File: src/rtl/prng_lfsr16.sv
// -----------------------------------------------------------------------------
// prng_lfsr16
//   16-bit maximal-length Fibonacci LFSR pseudo-random number generator with a
//   companion step counter. While reset is held the generator loads the seed
//   on every clock; once reset is released it advances one step per clock with
//   no enable. The counter reports how many steps have been taken since the
//   last reset cycle.
//
// Ports
//   clk   in   1      system clock, all logic on the rising edge
//   rstn  in   1      synchronous reset, active HIGH (1 = reset)
//   seed  in   WIDTH  initial LFSR state, sampled on every clock while rstn==1
//   data  out  WIDTH  current LFSR state (flop output)
//   c     out  WIDTH  step counter, wraps modulo 2^WIDTH (flop output)
// -----------------------------------------------------------------------------
module prng_lfsr16 #(
    parameter int unsigned      WIDTH     = 16,
    parameter logic [WIDTH-1:0] TAPS      = 16'hB400,
    parameter logic [WIDTH-1:0] ZERO_SEED = 16'hACE1
) (
    input  logic             clk,
    input  logic             rstn,
    input  logic [WIDTH-1:0] seed,
    output logic [WIDTH-1:0] data,
    output logic [WIDTH-1:0] c
);

    // Even/odd parity of a word: 1 when an odd number of bits are set.
    function automatic logic parity_of(input logic [WIDTH-1:0] value);
        logic acc;
        acc = 1'b0;
        for (int i = 0; i < int'(WIDTH); i++) begin
            acc = acc ^ value[i];
        end
        return acc;
    endfunction

    logic [WIDTH-1:0] r_data;
    logic [WIDTH-1:0] r_cnt;
    logic             w_fb;
    logic             w_seed_zero;
    logic             w_state_zero;
    logic [WIDTH-1:0] w_next_data;

    // Feedback bit and next-state selection for the run phase.
    always_comb begin
        w_fb         = parity_of(r_data & TAPS);
        w_seed_zero  = (seed == {WIDTH{1'b0}});
        w_state_zero = (r_data == {WIDTH{1'b0}});
        if (w_state_zero) begin
            // All-zero state is a lockup point of the LFSR (only reachable
            // through an upset); recover to the substitute seed.
            w_next_data = ZERO_SEED;
        end else begin
            w_next_data = {r_data[WIDTH-2:0], w_fb};
        end
    end

    // LFSR state and step counter: reload while in reset, otherwise advance.
    always_ff @(posedge clk) begin
        if (rstn) begin
            r_data <= w_seed_zero ? ZERO_SEED : seed;
            r_cnt  <= {WIDTH{1'b0}};
        end else begin
            r_data <= w_next_data;
            r_cnt  <= r_cnt + {{(WIDTH-1){1'b0}}, 1'b1};
        end
    end

    assign data = r_data;
    assign c    = r_cnt;

endmodule

File: config.mk
export PLATFORM = ihp-sg13g2
export DESIGN_NAME = prng_lfsr16
export DESIGN_NICKNAME = d
export VERILOG_FILES = /design/src/rtl/prng_lfsr16.sv
export SDC_FILE = /design/constraint.sdc
export NUM_CORES = 1
export LEC_CHECK = 0
export ABC_AREA = 1
export BUFFER_PORTS_ARGS = -buffer_cell sg13g2_buf_2
export CAP_MARGIN = 20
export CORE_UTILIZATION = 46
export CTS_CLUSTER_SIZE = 4
export DETAILED_ROUTE_END_ITERATION = 8
export PLACE_DENSITY = 0.77
export RECOVER_POWER = 50
export SYNTH_ARGS = -nofsm -noshare
export SYNTH_HDL_FRONTEND = slang
export SYNTH_SLANG_ARGS = --single-unit
File: constraint.sdc
create_clock -name clk -period 1.3 [get_ports clk]
set_input_delay 0.065 -clock clk [delete_from_list [all_inputs] [get_ports clk]]
set_output_delay 0.065 -clock clk [all_outputs]
set_load 0.02 [all_outputs]
File: ihp-sg13g2_excerpts/config.mk
# Some lines of ihp-sg13g2/config.mk
# The design's config.mk overrides what is set with ?=.
export DONT_USE_CELLS += \
sg13g2_lgcp_1 \
sg13g2_sighold \
sg13g2_slgcp_1 \
sg13g2_dfrbp_2
export MIN_ROUTING_LAYER    ?= Metal2
export MAX_ROUTING_LAYER    ?= Metal5
File: ihp-sg13g2_excerpts/tech.lef
# Some lines of ihp-sg13g2/lef/sg13g2_tech.lef
LAYER Metal1
  TYPE ROUTING ;
  DIRECTION HORIZONTAL ;
  PITCH 0.42 ;
  WIDTH 0.16 ;
END Metal1
LAYER Metal2
  TYPE ROUTING ;
  DIRECTION VERTICAL ;
  PITCH 0.48 ;
  WIDTH 0.20 ;
END Metal2
LAYER Metal3
  TYPE ROUTING ;
  DIRECTION HORIZONTAL ;
  PITCH 0.42 ;
  WIDTH 0.20 ;
END Metal3
LAYER Metal4
  TYPE ROUTING ;
  DIRECTION VERTICAL ;
  PITCH 0.48 ;
  WIDTH 0.20 ;
END Metal4
LAYER Metal5
  TYPE ROUTING ;
  DIRECTION HORIZONTAL ;
  PITCH 0.42 ;
  WIDTH 0.20 ;
END Metal5
# Some lines of ihp-sg13g2/lef/sg13g2_stdcell.lef
SITE CoreSite
  CLASS CORE ;
  SIZE 0.48 BY 3.78 ;
END CoreSite
File: ihp-sg13g2_excerpts/setRC.tcl
# Some lines of ihp-sg13g2/setRC.tcl
# Resistance in kohm and capacitance in pF, per um of wire. Final timing uses extracted values instead.
set_layer_rc -layer Metal2 -resistance 2.53519E-03 -capacitance 1.69121E-04
set_layer_rc -layer Metal3 -resistance 1.54329E-03 -capacitance 1.82832E-04
set_layer_rc -layer Metal4 -resistance 6.31424E-04 -capacitance 1.66454E-04
set_layer_rc -layer Metal5 -resistance 6.84051E-04 -capacitance 8.57431E-05
set_wire_rc -signal -resistance 2.07259E-03 -capacitance 1.73072E-04
set_wire_rc -clock -resistance 2.48603E-03 -capacitance 1.44812E-04
File: ihp-sg13g2_excerpts/cells.lib
/* Parts of the Liberty data used for synthesis and timing (excerpt, values as in the source).
   Cells: for some kinds of gate, the type with the most total area after synthesis of the first
   run. It also covers part of the worst setup path after synthesis of the first run. Delay tables
   are given for some arcs of that path, cut to the rows and columns near its slews and loads.
   Everything else is left out. */
/* ihp-sg13g2/lib/sg13g2_stdcell_typ_1p20V_25C.lib */
library (sg13g2_stdcell_typ_1p20V_25C) {
  delay_model : table_lookup;
  capacitive_load_unit (1,pf);
  leakage_power_unit : "1pW";
  time_unit : "1ns";
  voltage_unit : "1V";
  input_threshold_pct_fall : 50;
  input_threshold_pct_rise : 50;
  nom_temperature : 25;
  nom_voltage : 1.2;
  output_threshold_pct_fall : 50;
  output_threshold_pct_rise : 50;
  slew_lower_threshold_pct_fall : 20;
  slew_lower_threshold_pct_rise : 20;
  slew_upper_threshold_pct_fall : 80;
  slew_upper_threshold_pct_rise : 80;
  operating_conditions (sg13g2_stdcell_typ_1p20V_25C) {
    process : 1;
    temperature : 25;
    voltage : 1.2;
  }
  lu_table_template (TIMING_DELAY_7x7ds1) {
    variable_1 : input_net_transition;
    variable_2 : total_output_net_capacitance;
  }
  cell (sg13g2_dfrbpq_1) {
    area : 48.9888;
    cell_leakage_power : 510.516;
    pin (Q) {
      direction : "output";
      function : "IQ";
      max_capacitance : 0.3;
      timing () {
        related_pin : "CLK";
        timing_sense : non_unate;
        timing_type : rising_edge;
        cell_rise (TIMING_DELAY_7x7ds1) {
          index_1 ("0.0186, 0.0966, 0.174");
          index_2 ("0.001, 0.0234, 0.039, 0.0648");
          values ( \
            "0.156312, 0.221556, 0.264872, 0.336742", \
            "0.193883, 0.259702, 0.303134, 0.374646", \
            "0.219552, 0.28525, 0.328671, 0.400172" \
          );
        }
      }
    }
    pin (CLK) {
      direction : "input";
      capacitance : 0.00276968;
    }
    pin (D) {
      direction : "input";
      capacitance : 0.00141962;
    }
    pin (RESET_B) {
      direction : "input";
      capacitance : 0.00508666;
    }
    ff (IQ,IQN) {
      clear : "RESET_B'";
      clocked_on : "CLK";
      next_state : "D";
    }
  }
  cell (sg13g2_inv_1) {
    area : 5.4432;
    cell_leakage_power : 63.0032;
    pin (Y) {
      direction : "output";
      function : "!(A)";
      max_capacitance : 0.3;
    }
    pin (A) {
      direction : "input";
      capacitance : 0.00286745;
    }
  }
  cell (sg13g2_mux2_1) {
    area : 18.144;
    cell_leakage_power : 246.339;
    pin (X) {
      direction : "output";
      function : "(!S*A0)+(S*A1)";
      max_capacitance : 0.3;
    }
    pin (A0) {
      direction : "input";
      capacitance : 0.00278055;
    }
    pin (A1) {
      direction : "input";
      capacitance : 0.00288461;
    }
    pin (S) {
      direction : "input";
      capacitance : 0.00505031;
    }
  }
  cell (sg13g2_nand2_2) {
    area : 10.8864;
    pin (Y) {
      direction : "output";
      function : "!(A*B)";
      max_capacitance : 0.6;
      timing () {
        related_pin : "A";
        timing_sense : negative_unate;
        timing_type : combinational;
        cell_fall (TIMING_DELAY_7x7ds1) {
          index_1 ("0.0966, 0.174, 0.3294");
          index_2 ("0.001, 0.0468");
          values ( \
            "0.0486642, 0.169885", \
            "0.0604594, 0.205843", \
            "0.0763355, 0.262417" \
          );
        }
      }
    }
    pin (A) {
      direction : "input";
      capacitance : 0.00559162;
    }
    pin (B) {
      direction : "input";
      capacitance : 0.00571313;
    }
  }
  cell (sg13g2_nand2b_2) {
    area : 14.5152;
    pin (Y) {
      direction : "output";
      function : "!(!A_N*B)";
      max_capacitance : 0.6;
      timing () {
        related_pin : "B";
        timing_sense : negative_unate;
        timing_type : combinational;
        cell_rise (TIMING_DELAY_7x7ds1) {
          index_1 ("0.0186, 0.0966, 0.174");
          index_2 ("0.001, 0.0468");
          values ( \
            "0.0202435, 0.0865096", \
            "0.0386663, 0.129232", \
            "0.0476274, 0.162803" \
          );
        }
      }
    }
    pin (A_N) {
      direction : "input";
      capacitance : 0.00219968;
    }
    pin (B) {
      direction : "input";
      capacitance : 0.00561566;
    }
  }
  cell (sg13g2_nor2_1) {
    area : 7.2576;
    cell_leakage_power : 82.9235;
    pin (Y) {
      direction : "output";
      function : "!(A+B)";
      max_capacitance : 0.3;
    }
    pin (A) {
      direction : "input";
      capacitance : 0.00304068;
    }
    pin (B) {
      direction : "input";
      capacitance : 0.00291906;
    }
  }
  cell (sg13g2_nor2b_2) {
    area : 12.7008;
    pin (Y) {
      direction : "output";
      function : "!(A+!B_N)";
      max_capacitance : 0.6;
      timing () {
        related_pin : "B_N";
        timing_sense : positive_unate;
        timing_type : combinational;
        cell_rise (TIMING_DELAY_7x7ds1) {
          index_1 ("0.0186, 0.0966, 0.174");
          index_2 ("0.001, 0.0468, 0.078");
          values ( \
            "0.0785573, 0.213982, 0.30378", \
            "0.116584, 0.252127, 0.34221", \
            "0.14183, 0.278166, 0.368214" \
          );
        }
      }
    }
    pin (A) {
      direction : "input";
      capacitance : 0.00567165;
    }
    pin (B_N) {
      direction : "input";
      capacitance : 0.00268047;
    }
  }
  cell (sg13g2_nor3_2) {
    area : 16.3296;
    pin (Y) {
      direction : "output";
      function : "!(A+B+C)";
      max_capacitance : 0.6;
      timing () {
        related_pin : "C";
        timing_sense : negative_unate;
        timing_type : combinational;
        cell_rise (TIMING_DELAY_7x7ds1) {
          index_1 ("0.0186, 0.0966, 0.174");
          index_2 ("0.001, 0.0468");
          values ( \
            "0.0462979, 0.253526", \
            "0.0695274, 0.282839", \
            "0.0837911, 0.313448" \
          );
        }
      }
    }
    pin (A) {
      direction : "input";
      capacitance : 0.00575969;
    }
    pin (B) {
      direction : "input";
      capacitance : 0.0057518;
    }
    pin (C) {
      direction : "input";
      capacitance : 0.00557185;
    }
  }
}
==> Use of the excerpt's cells after synthesis of the first run <==
{ "synth_cell_usage": {"columns": ["lib_cell", "n", "total_area_um2"], "rows": [
  ["dfrbpq_1", 32, 1567.6],
  ["inv_1", 29, 157.9],
  ["mux2_1", 8, 145.2],
  ["nor2_1", 17, 123.4],
  ["nor3_2", 3, 49.0],
  ["nand2_2", 2, 21.8],
  ["nand2b_2", 1, 14.5],
  ["nor2b_2", 1, 12.7],
  ["types not in the excerpt (12)", 52, 504.1],
  ["all cells", 145, 2596.1]
]} }

==> Slew, load and delay along the worst setup path after synthesis of the first run <==
No wires, ideal clock.
{ "synth_launch": {"path_kind": "register to register", "launch_clk_at_ns": 0.0000} }
{ "synth_path_arcs": {"columns": ["lib_cell", "arc", "edges", "in_slew_ns", "fanout", "load_cap_pF", "arc_delay_ns"], "rows": [
  ["dfrbpq_1", "CLK->Q", "rise->rise", 0.0000, 4, 0.0317, 0.2355],
  ["nand2_2", "A->Y", "rise->fall", 0.1364, 3, 0.0111, 0.0841],
  ["nor3_2", "C->Y", "fall->rise", 0.0641, 4, 0.0118, 0.1097],
  ["nand4_1", "A->Y", "rise->fall", 0.1151, 3, 0.0111, 0.1729],
  ["nor3_2", "C->Y", "fall->rise", 0.1650, 4, 0.0118, 0.1360],
  ["nand4_1", "A->Y", "rise->fall", 0.1288, 3, 0.0111, 0.1773],
  ["nor3_2", "C->Y", "fall->rise", 0.1670, 4, 0.0151, 0.1529],
  ["nand2_2", "A->Y", "rise->fall", 0.1477, 2, 0.0078, 0.0767],
  ["nand2b_2", "B->Y", "fall->rise", 0.0570, 1, 0.0027, 0.0322],
  ["nor2b_2", "B_N->Y", "rise->rise", 0.0272, 1, 0.0014, 0.0840]
]} }
{ "synth_capture": {"arrival_ns": 1.2615, "t_required_ns": 1.1811, "setup_slack_ns": -0.0804} }

==> results of run 1 <==
[through the flow]
stage	power, µW	instance area [µm²]	hold slack, ns	TNS [ns]	std cells
finish	2150	3493	0.01244	-0.005459	247
global route	2231	3493	0.006105	-0.4169	247
CTS	2167	3476	0.004526	-0.02152	244
detailed placement	1613	3295	0.2437	-0.07227	228
global placement	1608	3295	0.2381	-0.02161	228
floorplan	1524	2829	0.1668	-0.1060	176
[worst max-delay path, delay by kind of cell, from the launching register on]
kind,cells,cell delay [ns]
DFF,1,0.19
and+or+nand+nor,8,0.95
buffers and inverters,1,0.05
[layer usage]
layer	part of all wire	global-route usage
Metal3	0.42	0.09379
Metal4	0.026	0
Metal2	0.56	0.1657
Metal5	0	0
[cells in the mapped netlist, drive strengths merged (3+ instances only)]
| master | number |
|---|---|
| xnor2 | 3 |
| mux2 | 8 |
| nor2 | 17 |
| nor4 | 8 |
| buf | 5 |
| nand4 | 4 |
| dfrbpq | 32 |
| a22oi | 8 |
| nand2 | 7 |
| nor3 | 16 |
| inv | 29 |
[area by class of cell]
type                       instances  area, µm²
fill                             300       1851
clock buffer                      16      181.4
multi-input combinational         78      841.9
inverter                          29      157.9
timing repair buffer              60      504.4
tie                               32      232.2
sequential                        32       1575
[power breakdown]
group / internal, µW / switching, µW
clock network: 313 / 242
registers: 1380 / 31.9
logic: 76.5 / 103
total: 1770 / 377
[repair_timing]
| item | 4_1_cts | 5_1_grt |
|---|---|---|
| hold endpoints to repair | 0 | 1 |
| hold buffers | 0 | 1 |
| gates resized for setup | 0 | 4 |
| cloned | 0 | 0 |
| setup endpoints to repair | 3 | 6 |
| setup buffers | 0 | 2 |
| pin swaps | 2 | 2 |
[registers in the layout, summed over array words and instances (netlist names)]
signal and cells:
c 16, data 16
[cell families (layout without fill, tap and decap cells)]
group	count (synthesis)	in the layout	share of synthesized area
AND/OR/NAND/NOR	58	58	0.2090
buffers and inverters	34	105	0.07478
flip-flops	32	32	0.6038
other	1	32	0.002796
multiplexers	8	8	0.05591
XOR/XNOR	3	3	0.01677
AO/OA/AOI/OAI	9	9	0.03692
[cells in the final DEF (no fill, tap or decap), drive strengths merged]
cell type,instances
and2,2
xnor2,3
buf,75
dfrbpq,32
mux2,8
dlygate4sd3,1
nand4,4
nor2,17
tiehi,32
o21ai,1
nand2,7
nor2b,2
nor4,8
nor3,16
a22oi,8
nand3,1
nand2b,1
inv,29
[how the worst max path moves through the flow]
stage / startpoint / to / slack, ns
3_5_place_dp: c[1] / c[15] / -0.06
4_1_cts: c[1] / c[15] / -0.02
6_report: c[2] / c[15] / -0.005
2_1_floorplan: c[1] / c[15] / -0.07
5_1_grt: c[1] / c[15] / -0.12
3_3_place_gp: c[1] / c[15] / -0.02
==> out/metrics.json, run 1 <==
{
  "clock_skew": {"value": 0.005646, "unit": "ns"},
  "crit_required": {"value": 1.41, "unit": "ns"},
  "floorplan.die.height": {"value": 110.1, "unit": "µm"},
  "drc": {"value": 0},
  "detail_route.wirelength": {"value": 5113, "unit": "µm"},
  "drive_above_1_share": {"value": 0.2267},
  "design.die.area": {"value": 0.01213, "unit": "mm²"},
  "port_buffers": {"value": 49},
  "slowest_stage": {"value": "sg13g2_dfrbpq_2"},
  "max_cap_viol_count": {"value": 0},
  "r2r-end": {"value": "c[15]"},
  "seq_area_frac_synth": {"value": 0.6038},
  "gp_congestion": {"value": 0.5512},
  "global_route.usage.total": {"value": 0.06253},
  "detailed_place_hpwl": {"value": 4106, "unit": "µm"},
  "synth.ff_latch_count": {"value": 32},
  "synth.lib_cells_used.distinct": {"value": 20},
  "p_leak": {"value": 0.1281, "unit": "µW"},
  "grt_first_pass_wirelength": {"value": 7956, "unit": "µm"},
  "type_of_the_worst_setup_path": {"value": "reg -> reg"},
  "metal3WireLength": {"value": 2138, "unit": "µm"},
  "power.density": {"value": 615.6, "unit": "mW/mm²"},
  "max_fo_critical_path": {"value": 4},
  "netlist.area_leader.share": {"value": 0.6038},
  "cts-htree-levels": {"value": 3},
  "pre_cts_slack": {"value": -0.05620, "unit": "ns"},
  "antenna_found_initial": {"value": 0},
  "tritoncts": {"value": "done"},
  "maxSlewViolCount": {"value": 0},
  "worstPathCellList": {"value": "inv_1 -> nor3_2 -> nand4_1 -> nor3_2 -> nand4_1 -> nor3_2 -> nand2_2 -> nand2b_2 -> nor2b_2"},
  "synth_ff_type": {"value": "sg13g2_dfrbpq_1"},
  "post-route-util": {"value": 0.6537},
  "antenna_cells": {"value": 0},
  "failed_checks": {"value": "setup timing"},
  "firstDrtPassIters": {"value": 4},
  "hold_path_class": {"value": "in -> reg"},
  "delay_of_the_slowest_critical_path_stage": {"value": 0.19, "unit": "ns"},
  "drt-initial-drc-count": {"value": 51},
  "core_area": {"value": 0.005343, "unit": "mm²"},
  "clk-insertion-delay-late": {"value": 0.23, "unit": "ns"},
  "globalRouteOverflowTotal": {"value": 0},
  "grt_start_max_net_pins": {"value": 9},
  "vias": {"value": 1196},
  "area_delta_synth_final": {"value": 34.52, "unit": "%"},
  "pin_slew_with_the_least_headroom_to_its_limit": {"value": 0.1918, "unit": "ns"},
  "placementRows": {"value": 19},
  "count_of_warnings_emitted_by_yosys": {"value": 1},
  "timing.rr.start": {"value": "c[2]"},
  "layout_worst_path_cycle_share": {"value": 1.004},
  "report.final.hold_viol_count": {"value": 0},
  "worstHoldStart": {"value": "seed[5]"},
  "drt-wirelength-per-cell": {"value": 20.70, "unit": "µm"},
  "maximum_number_of_buffers_from_clock_root_to_sink": {"value": 2},
  "vdd_drop_max": {"value": 0.006371, "unit": "V"},
  "nNetsFinal": {"value": 260},
  "timing.critical_path.mode_cell": {"value": "sg13g2_nor3_2"},
  "clock.fmax": {"value": 766.0, "unit": "MHz"},
  "wl_metal2": {"value": 2842, "unit": "µm"},
  "register_to_register_setup_slack": {"value": -0.005, "unit": "ns"},
  "netlist_instances": {"value": 145},
  "syn_avg_cell_area": {"value": 17.91, "unit": "µm²"},
  "rr_worst_depth": {"value": 9},
  "first_global_vias": {"value": 1258},
  "finalSetupViolations": {"value": 1},
  "cts.reportedPaths.clkPinSlew": {"value": 0.04, "unit": "ns"},
  "die_w": {"value": 110.1, "unit": "µm"},
  "final_critical_path_setup_slack": {"value": -0.005459, "unit": "ns"},
  "detail_route.vias_per_cell": {"value": 4.842},
  "n_tap_cell": {"value": 0},
  "final_period_minus_worst_setup_slack": {"value": 1.305, "unit": "ns"},
  "initial_utilization": {"value": 0.4859},
  "timing.critical_path.from_type": {"value": "flip-flop"},
  "critPathArrivalTime": {"value": 1.41, "unit": "ns"},
  "ant_nets": {"value": 0},
  "synthTopCellsByArea": {"value": "sg13g2_dfrbpq_1 (60%), sg13g2_inv_1 (6.1%), sg13g2_mux2_1 (5.6%)"},
  "cts_buffers": {"value": 9},
  "end_kind": {"value": "flip-flop"},
  "hold_end": {"value": "data[5]"},
  "synth_area": {"value": 0.002596, "unit": "mm²"},
  "clkSinkCount": {"value": 32},
  "worst_hold_path.num_cells": {"value": 3},
  "status": {"value": "finished with violations"},
  "wl_metal4": {"value": 133, "unit": "µm"},
  "top_level_ports": {"value": 50},
  "slew_headroom": {"value": 0.9235},
  "root_buffer": {"value": "sg13g2_buf_4"},
  "grt_setup_unrepaired": {"value": "true"},
  "netlist.top_cell.by_area": {"value": "sg13g2_dfrbpq_1"},
  "drv_fanout": {"value": 0}
}
Note: power is estimated with default switching activity, not from simulation.
==> run 2: changes to the inputs <==
--- a/config.mk
+++ b/config.mk
@@ -11,6 +11,7 @@
 export CORE_UTILIZATION = 46
 export CTS_CLUSTER_SIZE = 4
 export DETAILED_ROUTE_END_ITERATION = 8
+export HOLD_SLACK_MARGIN = 0.15
 export PLACE_DENSITY = 0.77
 export RECOVER_POWER = 50
 export SYNTH_ARGS = -nofsm -noshare
==> out/metrics.json, run 2 (synthesis gave the netlist of run 1 again) <==
{
  "core_area": {"value": 0.005343, "unit": "mm²", "change": "unchanged"},
  "post-route-util": {"value": 0.7083, "change": "was 0.6537"},
  "end_kind": {"value": "flip-flop", "change": "unchanged"},
  "layout_worst_path_cycle_share": {"value": 1.008, "change": "was 1.004"},
  "timing.critical_path.from_type": {"value": "flip-flop", "change": "unchanged"},
  "firstDrtPassIters": {"value": 4, "change": "unchanged"},
  "vias": {"value": 1288, "change": "was 1196"},
  "grt_first_pass_wirelength": {"value": 8892, "unit": "µm", "change": "was 7956 µm"},
  "top_level_ports": {"value": 50, "change": "unchanged"},
  "drive_above_1_share": {"value": 0.1729, "change": "was 0.2267"},
  "antenna_found_initial": {"value": 0, "change": "unchanged"},
  "final_cell_count_without_fillers": {"value": 266, "change": "was 247"},
  "area_delta_synth_final": {"value": 45.77, "unit": "%", "change": "was 34.52%"},
  "drc": {"value": 0, "change": "unchanged"},
  "nNetsFinal": {"value": 279, "change": "was 260"},
  "gp_congestion": {"value": 0.5512, "change": "unchanged"},
  "final_common_cell": {"value": "sg13g2_buf_1"},
  "clk-insertion-delay-late": {"value": 0.22, "unit": "ns", "change": "was 0.23 ns"},
  "sw_frac_of_total": {"value": 0.1760, "change": "was 0.1753"},
  "fin_total_pwr": {"value": 2191, "unit": "µW", "change": "was 2150 µW"},
  "place_inst": {"value": 228, "change": "unchanged"},
  "power.combinational.fraction": {"value": 0.101, "change": "was 0.084"},
  "detailed_place_hpwl": {"value": 4106, "unit": "µm", "change": "unchanged"},
  "clock_skew": {"value": 0.005317, "unit": "ns", "change": "was 0.005646 ns"},
  "power.density": {"value": 579.0, "unit": "mW/mm²", "change": "was 615.6 mW/mm²"},
  "type_of_the_worst_setup_path": {"value": "reg -> reg", "change": "unchanged"},
  "drt-initial-drc-count": {"value": 52, "change": "was 51"},
  "pin_slew_with_the_least_headroom_to_its_limit": {"value": 0.1961, "unit": "ns", "change": "was 0.1918 ns"},
  "cell_internal_pwr": {"value": 1806, "unit": "µW", "change": "was 1773 µW"},
  "tritoncts": {"value": "done", "change": "unchanged"},
  "port_buffers": {"value": 49, "change": "unchanged"},
  "status": {"value": "finished with violations", "change": "unchanged"},
  "max_fo_critical_path": {"value": 4, "change": "unchanged"},
  "antenna_cells": {"value": 0, "change": "unchanged"},
  "vdd_drop_max": {"value": 0.006460, "unit": "V", "change": "was 0.006371 V"},
  "hold-worst-slack": {"value": 0.2562, "unit": "ns", "change": "was 0.01244 ns"},
  "n_tap_cell": {"value": 0, "change": "unchanged"},
  "p_leak": {"value": 0.1172, "unit": "µW", "change": "was 0.1281 µW"},
  "root_buffer": {"value": "sg13g2_buf_4", "change": "unchanged"},
  "netSwitchingPower": {"value": 385.6, "unit": "µW", "change": "was 377.0 µW"},
  "worstPathCellList": {"value": "inv_1 -> nor3_2 -> nand4_1 -> nor3_2 -> nand4_1 -> nor3_2 -> nand2_2 -> nand2b_2 -> nor2b_2", "change": "unchanged"},
  "ant_nets": {"value": 0, "change": "unchanged"},
  "cp_num_cells": {"value": 9, "change": "unchanged"},
  "maximum_number_of_buffers_from_clock_root_to_sink": {"value": 2, "change": "unchanged"},
  "cts_buffers": {"value": 9, "change": "unchanged"},
  "clkSinkCount": {"value": 32, "change": "unchanged"},
  "failed_checks": {"value": "setup timing", "change": "unchanged"},
  "design.die.area": {"value": 0.01213, "unit": "mm²", "change": "unchanged"},
  "cts.reportedPaths.clkPinSlew": {"value": 0.04, "unit": "ns", "change": "about the same"},
  "first_global_vias": {"value": 1346, "change": "was 1258"},
  "crit_family": {"value": "simple AND/OR/NAND/NOR gates", "change": "unchanged"},
  "slowest_stage": {"value": "sg13g2_dfrbpq_2", "change": "unchanged"},
  "globalRouteOverflowTotal": {"value": 0, "change": "unchanged"},
  "critPathArrivalTime": {"value": 1.42, "unit": "ns", "change": "was 1.41 ns"},
  "floorplan.die.height": {"value": 110.1, "unit": "µm", "change": "unchanged"},
  "maxSlewViolCount": {"value": 0, "change": "unchanged"},
  "timing.critical_path.mode_cell": {"value": "sg13g2_nor3_2", "change": "unchanged"},
  "final_period_minus_worst_setup_slack": {"value": 1.311, "unit": "ns", "change": "was 1.305 ns"},
  "detail_route.vias_per_cell": {"value": 4.842, "change": "unchanged"},
  "max_cap_viol_count": {"value": 0, "change": "unchanged"},
  "pwr-share-clk": {"value": 0.252, "change": "was 0.258"},
  "rr_worst_depth": {"value": 9, "change": "unchanged"},
  "global_route.usage.total": {"value": 0.06968, "change": "was 0.06253"},
  "delay_of_the_slowest_critical_path_stage": {"value": 0.19, "unit": "ns", "change": "about the same"},
  "slew_headroom": {"value": 0.9218, "change": "was 0.9235"},
  "drv_fanout": {"value": 0, "change": "unchanged"},
  "placementRows": {"value": 19, "change": "unchanged"},
  "clock.fmax": {"value": 762.9, "unit": "MHz", "change": "was 766.0 MHz"},
  "die_w": {"value": 110.1, "unit": "µm", "change": "unchanged"},
  "grt_setup_unrepaired": {"value": "true", "change": "unchanged"},
  "initial_utilization": {"value": 0.4859, "change": "unchanged"},
  "report.final.hold_viol_count": {"value": 0, "change": "unchanged"},
  "cts-htree-levels": {"value": 3, "change": "unchanged"},
  "finalSetupViolations": {"value": 1, "change": "unchanged"},
  "detail_route.wirelength": {"value": 5705, "unit": "µm", "change": "was 5113 µm"},
  "post-route-cell-area": {"value": 0.003785, "unit": "mm²", "change": "was 0.003493 mm²"},
  "worst_hold_path.num_cells": {"value": 3, "change": "unchanged"},
  "final_critical_path_setup_slack": {"value": -0.01077, "unit": "ns", "change": "was -0.005459 ns"},
  "drt-wirelength-per-cell": {"value": 21.45, "unit": "µm", "change": "was 20.70 µm"},
  "path_buf_inv": {"value": 1, "change": "unchanged"},
  "final_cell_mix": {"value": "sg13g2_buf_1 (43), sg13g2_tiehi (32), sg13g2_inv_1 (29), sg13g2_dfrbpq_1 (28), sg13g2_buf_2 (23)", "change": "was sg13g2_buf_1 (33), sg13g2_buf_2 (33), sg13g2_tiehi (32), sg13g2_inv_1 (29), sg13g2_dfrbpq_1 (28)"},
  "post_dp_cell_area": {"value": 0.003295, "unit": "mm²", "change": "unchanged"},
  "hold_path_class": {"value": "in -> reg", "change": "unchanged"},
  "seq_power_share": {"value": 0.646, "change": "was 0.658"},
  "crit_required": {"value": 1.41, "unit": "ns", "change": "about the same"},
  "grt_start_max_net_pins": {"value": 9, "change": "unchanged"}
}
## run 2: cell count changes in the layout (fill, tap and decap cells not counted)
| cell | change |
|---|---|
| sg13g2_buf_1 | +10 |
| sg13g2_buf_2 | -10 |
| sg13g2_dlygate4sd3_1 | +19 |
## run 2: worst paths after layout
kind | from | endpoint | slack (ns)
worst max-delay path | c[2] | c[15] | -0.01
worst min-delay path | rstn | c[13] | 0.26
worst max register to register | c[2] | c[15] | -0.01
worst min register to register | data[9] | data[10] | 0.31
## run 2: power by group through the flow
stage               Clock (µW)  Sequential [µW]  Combinational, µW
floorplan                    0             1450               69.7
detailed placement           0             1430                184
CTS                        566             1420                226
finish                     553             1420                222
global route               609             1420                243
global placement             0             1430                180
## run 2: final cells by class
class | count | area (µm²)
Sequential cell | 32 | 1575
Tie cell | 32 | 232.2
Timing Repair Buffer | 79 | 796.5
Fill cell | 274 | 1559
Clock buffer | 16 | 181.4
Inverter | 29 | 157.9
Multi-Input combinational cell | 78 | 841.9
## run 2: through the flow
step	setup WS [ns]	TNS (ns)
2_1_floorplan	-0.07300	-0.1060
3_3_place_gp	-0.02161	-0.02161
3_5_place_dp	-0.05620	-0.07227
4_1_cts	-0.02150	-0.02150
5_1_grt	-0.1222	-0.4264
6_report	-0.01077	-0.01077
## run 2: worst reg2reg max path, stage by stage, from the launching register on
cell and delay (ns):
sg13g2_dfrbpq_2 0.19, sg13g2_inv_1 0.05, sg13g2_nor3_2 0.11, sg13g2_nand4_1 0.18, sg13g2_nor3_2 0.12, sg13g2_nand4_1 0.17, sg13g2_nor3_2 0.17, sg13g2_nand2_2 0.08
sg13g2_nand2b_2 0.03, sg13g2_nor2b_2 0.09
## run 2: timing repair
item | CTS | global route
hold endpoints to repair | 21 | 0
cloned | 0 | 0
hold buffers | 20 | 0
gates resized for setup | 0 | 4
pin swaps | 2 | 2
setup buffers | 0 | 2
setup endpoints to repair | 3 | 6
## run 2: per-layer routing
metal,track usage,vias up,routed length [µm]
Metal1,-,708,-
Metal2,0.1932,558,3344
Metal3,0.09822,22,2271
Metal4,0,0,89
Metal5,0,-,0
==> run 3: changes to the inputs <==
==> constraint.sdc (replaced) <==
create_clock -name clk -period 1.1 [get_ports clk]
set_input_delay 0.055 -clock clk [delete_from_list [all_inputs] [get_ports clk]]
set_output_delay 0.055 -clock clk [all_outputs]
set_load 0.02 [all_outputs]
==> out/metrics.json, run 3 (synthesis gave the netlist of run 1 again) <==
{
  "final_common_cell": {"value": "sg13g2_buf_1", "change": "unchanged"},
  "port_buffers": {"value": 49, "change": "unchanged"},
  "timing.critical_path.from_type": {"value": "flip-flop", "change": "unchanged"},
  "maximum_number_of_buffers_from_clock_root_to_sink": {"value": 2, "change": "unchanged"},
  "die_w": {"value": 110.1, "unit": "µm", "change": "unchanged"},
  "detail_route.vias_per_cell": {"value": 4.753, "change": "was 4.842"},
  "fin_total_pwr": {"value": 2574, "unit": "µW", "change": "was 2191 µW"},
  "drv_fanout": {"value": 0, "change": "unchanged"},
  "filler_cell_count_in_the_final_layout": {"value": 261, "change": "was 274"},
  "area_delta_synth_final": {"value": 51.57, "unit": "%", "change": "was 45.77%"},
  "worstPathCellList": {"value": "nand2_2 -> nor3_2 -> nand4_1 -> buf_2 -> nor3_2 -> nand4_1 -> nor3_2 -> nand2_2 -> nand2b_2 -> nor2b_2", "change": "was inv_1 -> nor3_2 -> nand4_1 -> nor3_2 -> nand4_1 -> nor3_2 -> nand2_2 -> nand2b_2 -> nor2b_2"},
  "antenna_found_initial": {"value": 0, "change": "unchanged"},
  "floorplan.die.height": {"value": 110.1, "unit": "µm", "change": "unchanged"},
  "final_period_minus_worst_setup_slack": {"value": 1.345, "unit": "ns", "change": "was 1.311 ns"},
  "max_cap_viol_count": {"value": 0, "change": "unchanged"},
  "clkSinkCount": {"value": 32, "change": "unchanged"},
  "end_kind": {"value": "flip-flop", "change": "unchanged"},
  "pin_slew_with_the_least_headroom_to_its_limit": {"value": 0.1911, "unit": "ns", "change": "was 0.1961 ns"},
  "ant_nets": {"value": 0, "change": "unchanged"},
  "detail_route.wirelength": {"value": 5607, "unit": "µm", "change": "was 5705 µm"},
  "firstDrtPassIters": {"value": 4, "change": "unchanged"},
  "globalRouteOverflowTotal": {"value": 0, "change": "unchanged"},
  "max_fo_critical_path": {"value": 4, "change": "unchanged"},
  "top_level_ports": {"value": 50, "change": "unchanged"},
  "root_buffer": {"value": "sg13g2_buf_4", "change": "unchanged"},
  "cts_buffers": {"value": 9, "change": "unchanged"},
  "clock_skew": {"value": 0.005711, "unit": "ns", "change": "was 0.005317 ns"},
  "delay_of_the_slowest_critical_path_stage": {"value": 0.19, "unit": "ns", "change": "about the same"},
  "timing.critical_path.mode_cell": {"value": "sg13g2_nor3_2", "change": "unchanged"},
  "tns": {"value": -1.230, "unit": "ns", "change": "was -0.01077 ns"},
  "maxSlewViolCount": {"value": 0, "change": "unchanged"},
  "placementRows": {"value": 19, "change": "unchanged"},
  "cts.reportedPaths.clkPinSlew": {"value": 0.04, "unit": "ns", "change": "about the same"},
  "tritoncts": {"value": "done", "change": "unchanged"},
  "detailed_place_hpwl": {"value": 3967, "unit": "µm", "change": "was 4106 µm"},
  "failed_checks": {"value": "setup timing", "change": "unchanged"},
  "power.density": {"value": 654.1, "unit": "mW/mm²", "change": "was 579.0 mW/mm²"},
  "n_tap_cell": {"value": 0, "change": "unchanged"},
  "crit_required": {"value": 1.21, "unit": "ns", "change": "was 1.41 ns"},
  "slew_headroom": {"value": 0.9238, "change": "was 0.9218"},
  "antenna_cells": {"value": 0, "change": "unchanged"},
  "type_of_the_worst_setup_path": {"value": "reg -> reg", "change": "unchanged"},
  "crit_family": {"value": "simple AND/OR/NAND/NOR gates", "change": "unchanged"},
  "layout_worst_path_cycle_share": {"value": 1.222, "change": "was 1.008"},
  "grt_start_max_net_pins": {"value": 9, "change": "unchanged"},
  "gp_congestion": {"value": 0.5430, "change": "was 0.5512"},
  "status": {"value": "finished with violations", "change": "unchanged"},
  "global_route.usage.total": {"value": 0.06960, "change": "was 0.06968"},
  "cts-htree-levels": {"value": 3, "change": "unchanged"},
  "core_area": {"value": 0.005343, "unit": "mm²", "change": "unchanged"},
  "vias": {"value": 1345, "change": "was 1288"},
  "report.final.hold_viol_count": {"value": 0, "change": "unchanged"},
  "grt_first_pass_wirelength": {"value": 8956, "unit": "µm", "change": "was 8892 µm"},
  "design.die.area": {"value": 0.01213, "unit": "mm²", "change": "unchanged"},
  "clk-insertion-delay-late": {"value": 0.22, "unit": "ns", "change": "about the same"},
  "drt-wirelength-per-cell": {"value": 19.81, "unit": "µm", "change": "was 21.45 µm"},
  "final_critical_path_setup_slack": {"value": -0.2447, "unit": "ns", "change": "was -0.01077 ns"},
  "vdd_drop_max": {"value": 0.009477, "unit": "V", "change": "was 0.006460 V"},
  "nNetsFinal": {"value": 297, "change": "was 279"},
  "drive_above_1_share": {"value": 0.1979, "change": "was 0.1729"},
  "final_cell_mix": {"value": "sg13g2_buf_1 (56), sg13g2_tiehi (32), sg13g2_dfrbpq_1 (28), sg13g2_buf_2 (27), sg13g2_inv_1 (26)", "change": "was sg13g2_buf_1 (43), sg13g2_tiehi (32), sg13g2_inv_1 (29), sg13g2_dfrbpq_1 (28), sg13g2_buf_2 (23)"},
  "hold-worst-slack": {"value": 0.2593, "unit": "ns", "change": "was 0.2562 ns"},
  "clock.fmax": {"value": 743.6, "unit": "MHz", "change": "was 762.9 MHz"},
  "hold_path_class": {"value": "in -> reg", "change": "unchanged"},
  "path_buf_inv": {"value": 1, "change": "unchanged"},
  "slowest_stage": {"value": "sg13g2_dfrbpq_2", "change": "unchanged"},
  "drt-initial-drc-count": {"value": 116, "change": "was 52"},
  "finalSetupViolations": {"value": 7, "change": "was 1"},
  "initial_utilization": {"value": 0.4859, "change": "unchanged"},
  "grt_setup_unrepaired": {"value": "true", "change": "unchanged"},
  "critPathArrivalTime": {"value": 1.45, "unit": "ns", "change": "was 1.42 ns"},
  "first_global_vias": {"value": 1390, "change": "was 1346"},
  "drc": {"value": 0, "change": "unchanged"},
  "p_leak": {"value": 0.1116, "unit": "µW", "change": "was 0.1172 µW"}
}
-- run 3: cell types whose count changed in the layout (fill, tap and decap cells not counted), moves of 2 or more --
cell and change:
sg13g2_buf_2 +4, sg13g2_inv_2 +3, sg13g2_nand2_2 +2, sg13g2_buf_1 +13, sg13g2_inv_1 -3, sg13g2_nand2_1 -2
-- run 3: tightest hold or removal path: cells and delay by family --
kind	cells	cell delay, ns
buffers and inverters	2	0.32
AND/OR/NAND/NOR	1	0.08
-- run 3: final timing paths --
kind                 from      end  slack (ns)  depth (start not counted)
hold / removal       rstn    c[11]        0.26                          3
hold reg to reg   data[5]  data[6]        0.32                          2
setup / recovery     c[1]    c[15]       -0.24                         10
setup reg to reg     c[1]    c[15]       -0.24                         10
-- run 3: area by class of cell --
type                       instances  area, µm²  share of cell area
clock buffer                      15      174.2             0.04426
inverter                          29      163.3             0.04149
multi-input combinational         78      856.4              0.2176
sequential                        32       1575              0.4002
tie                               32      232.2             0.05901
timing repair buffer              97      934.4              0.2374
-- run 3: report_power, final --
group          internal (µW)  switching [µW]
Clock                    360             279
Combinational            132             132
Sequential              1640            36.6
-- run 3: per-stage QoR --
step / instances / utilization / instance area, µm² / setup slack, ns
6_report: 283 / 0.7365 / 3935 / -0.2447
5_1_grt: 283 / 0.7365 / 3935 / -0.4000
4_1_cts: 281 / 0.7362 / 3934 / -0.2198
3_5_place_dp: 241 / 0.6346 / 3391 / -0.2513
3_3_place_gp: 241 / 0.6346 / 3391 / -0.1826
2_1_floorplan: 176 / - / 2830 / -0.2728
-- run 3: timing repair --
item / 4_1_cts / 5_1_grt
setup buffers: 5 / 4
hold endpoints to repair: 18 / 0
hold buffers: 20 / 0
resized for setup: 1 / 9
setup endpoints to repair: 7 / 9
pin swaps: 5 / 6
-- run 3: per-layer routing --
layer | track usage | up-vias | routed length (µm)
Metal2 | 0.1975 | 575 | 3154
Metal5 | 0 | - | 0
Metal1 | - | 745 | -
Metal4 | 0 | 0 | 180
Metal3 | 0.09467 | 25 | 2273
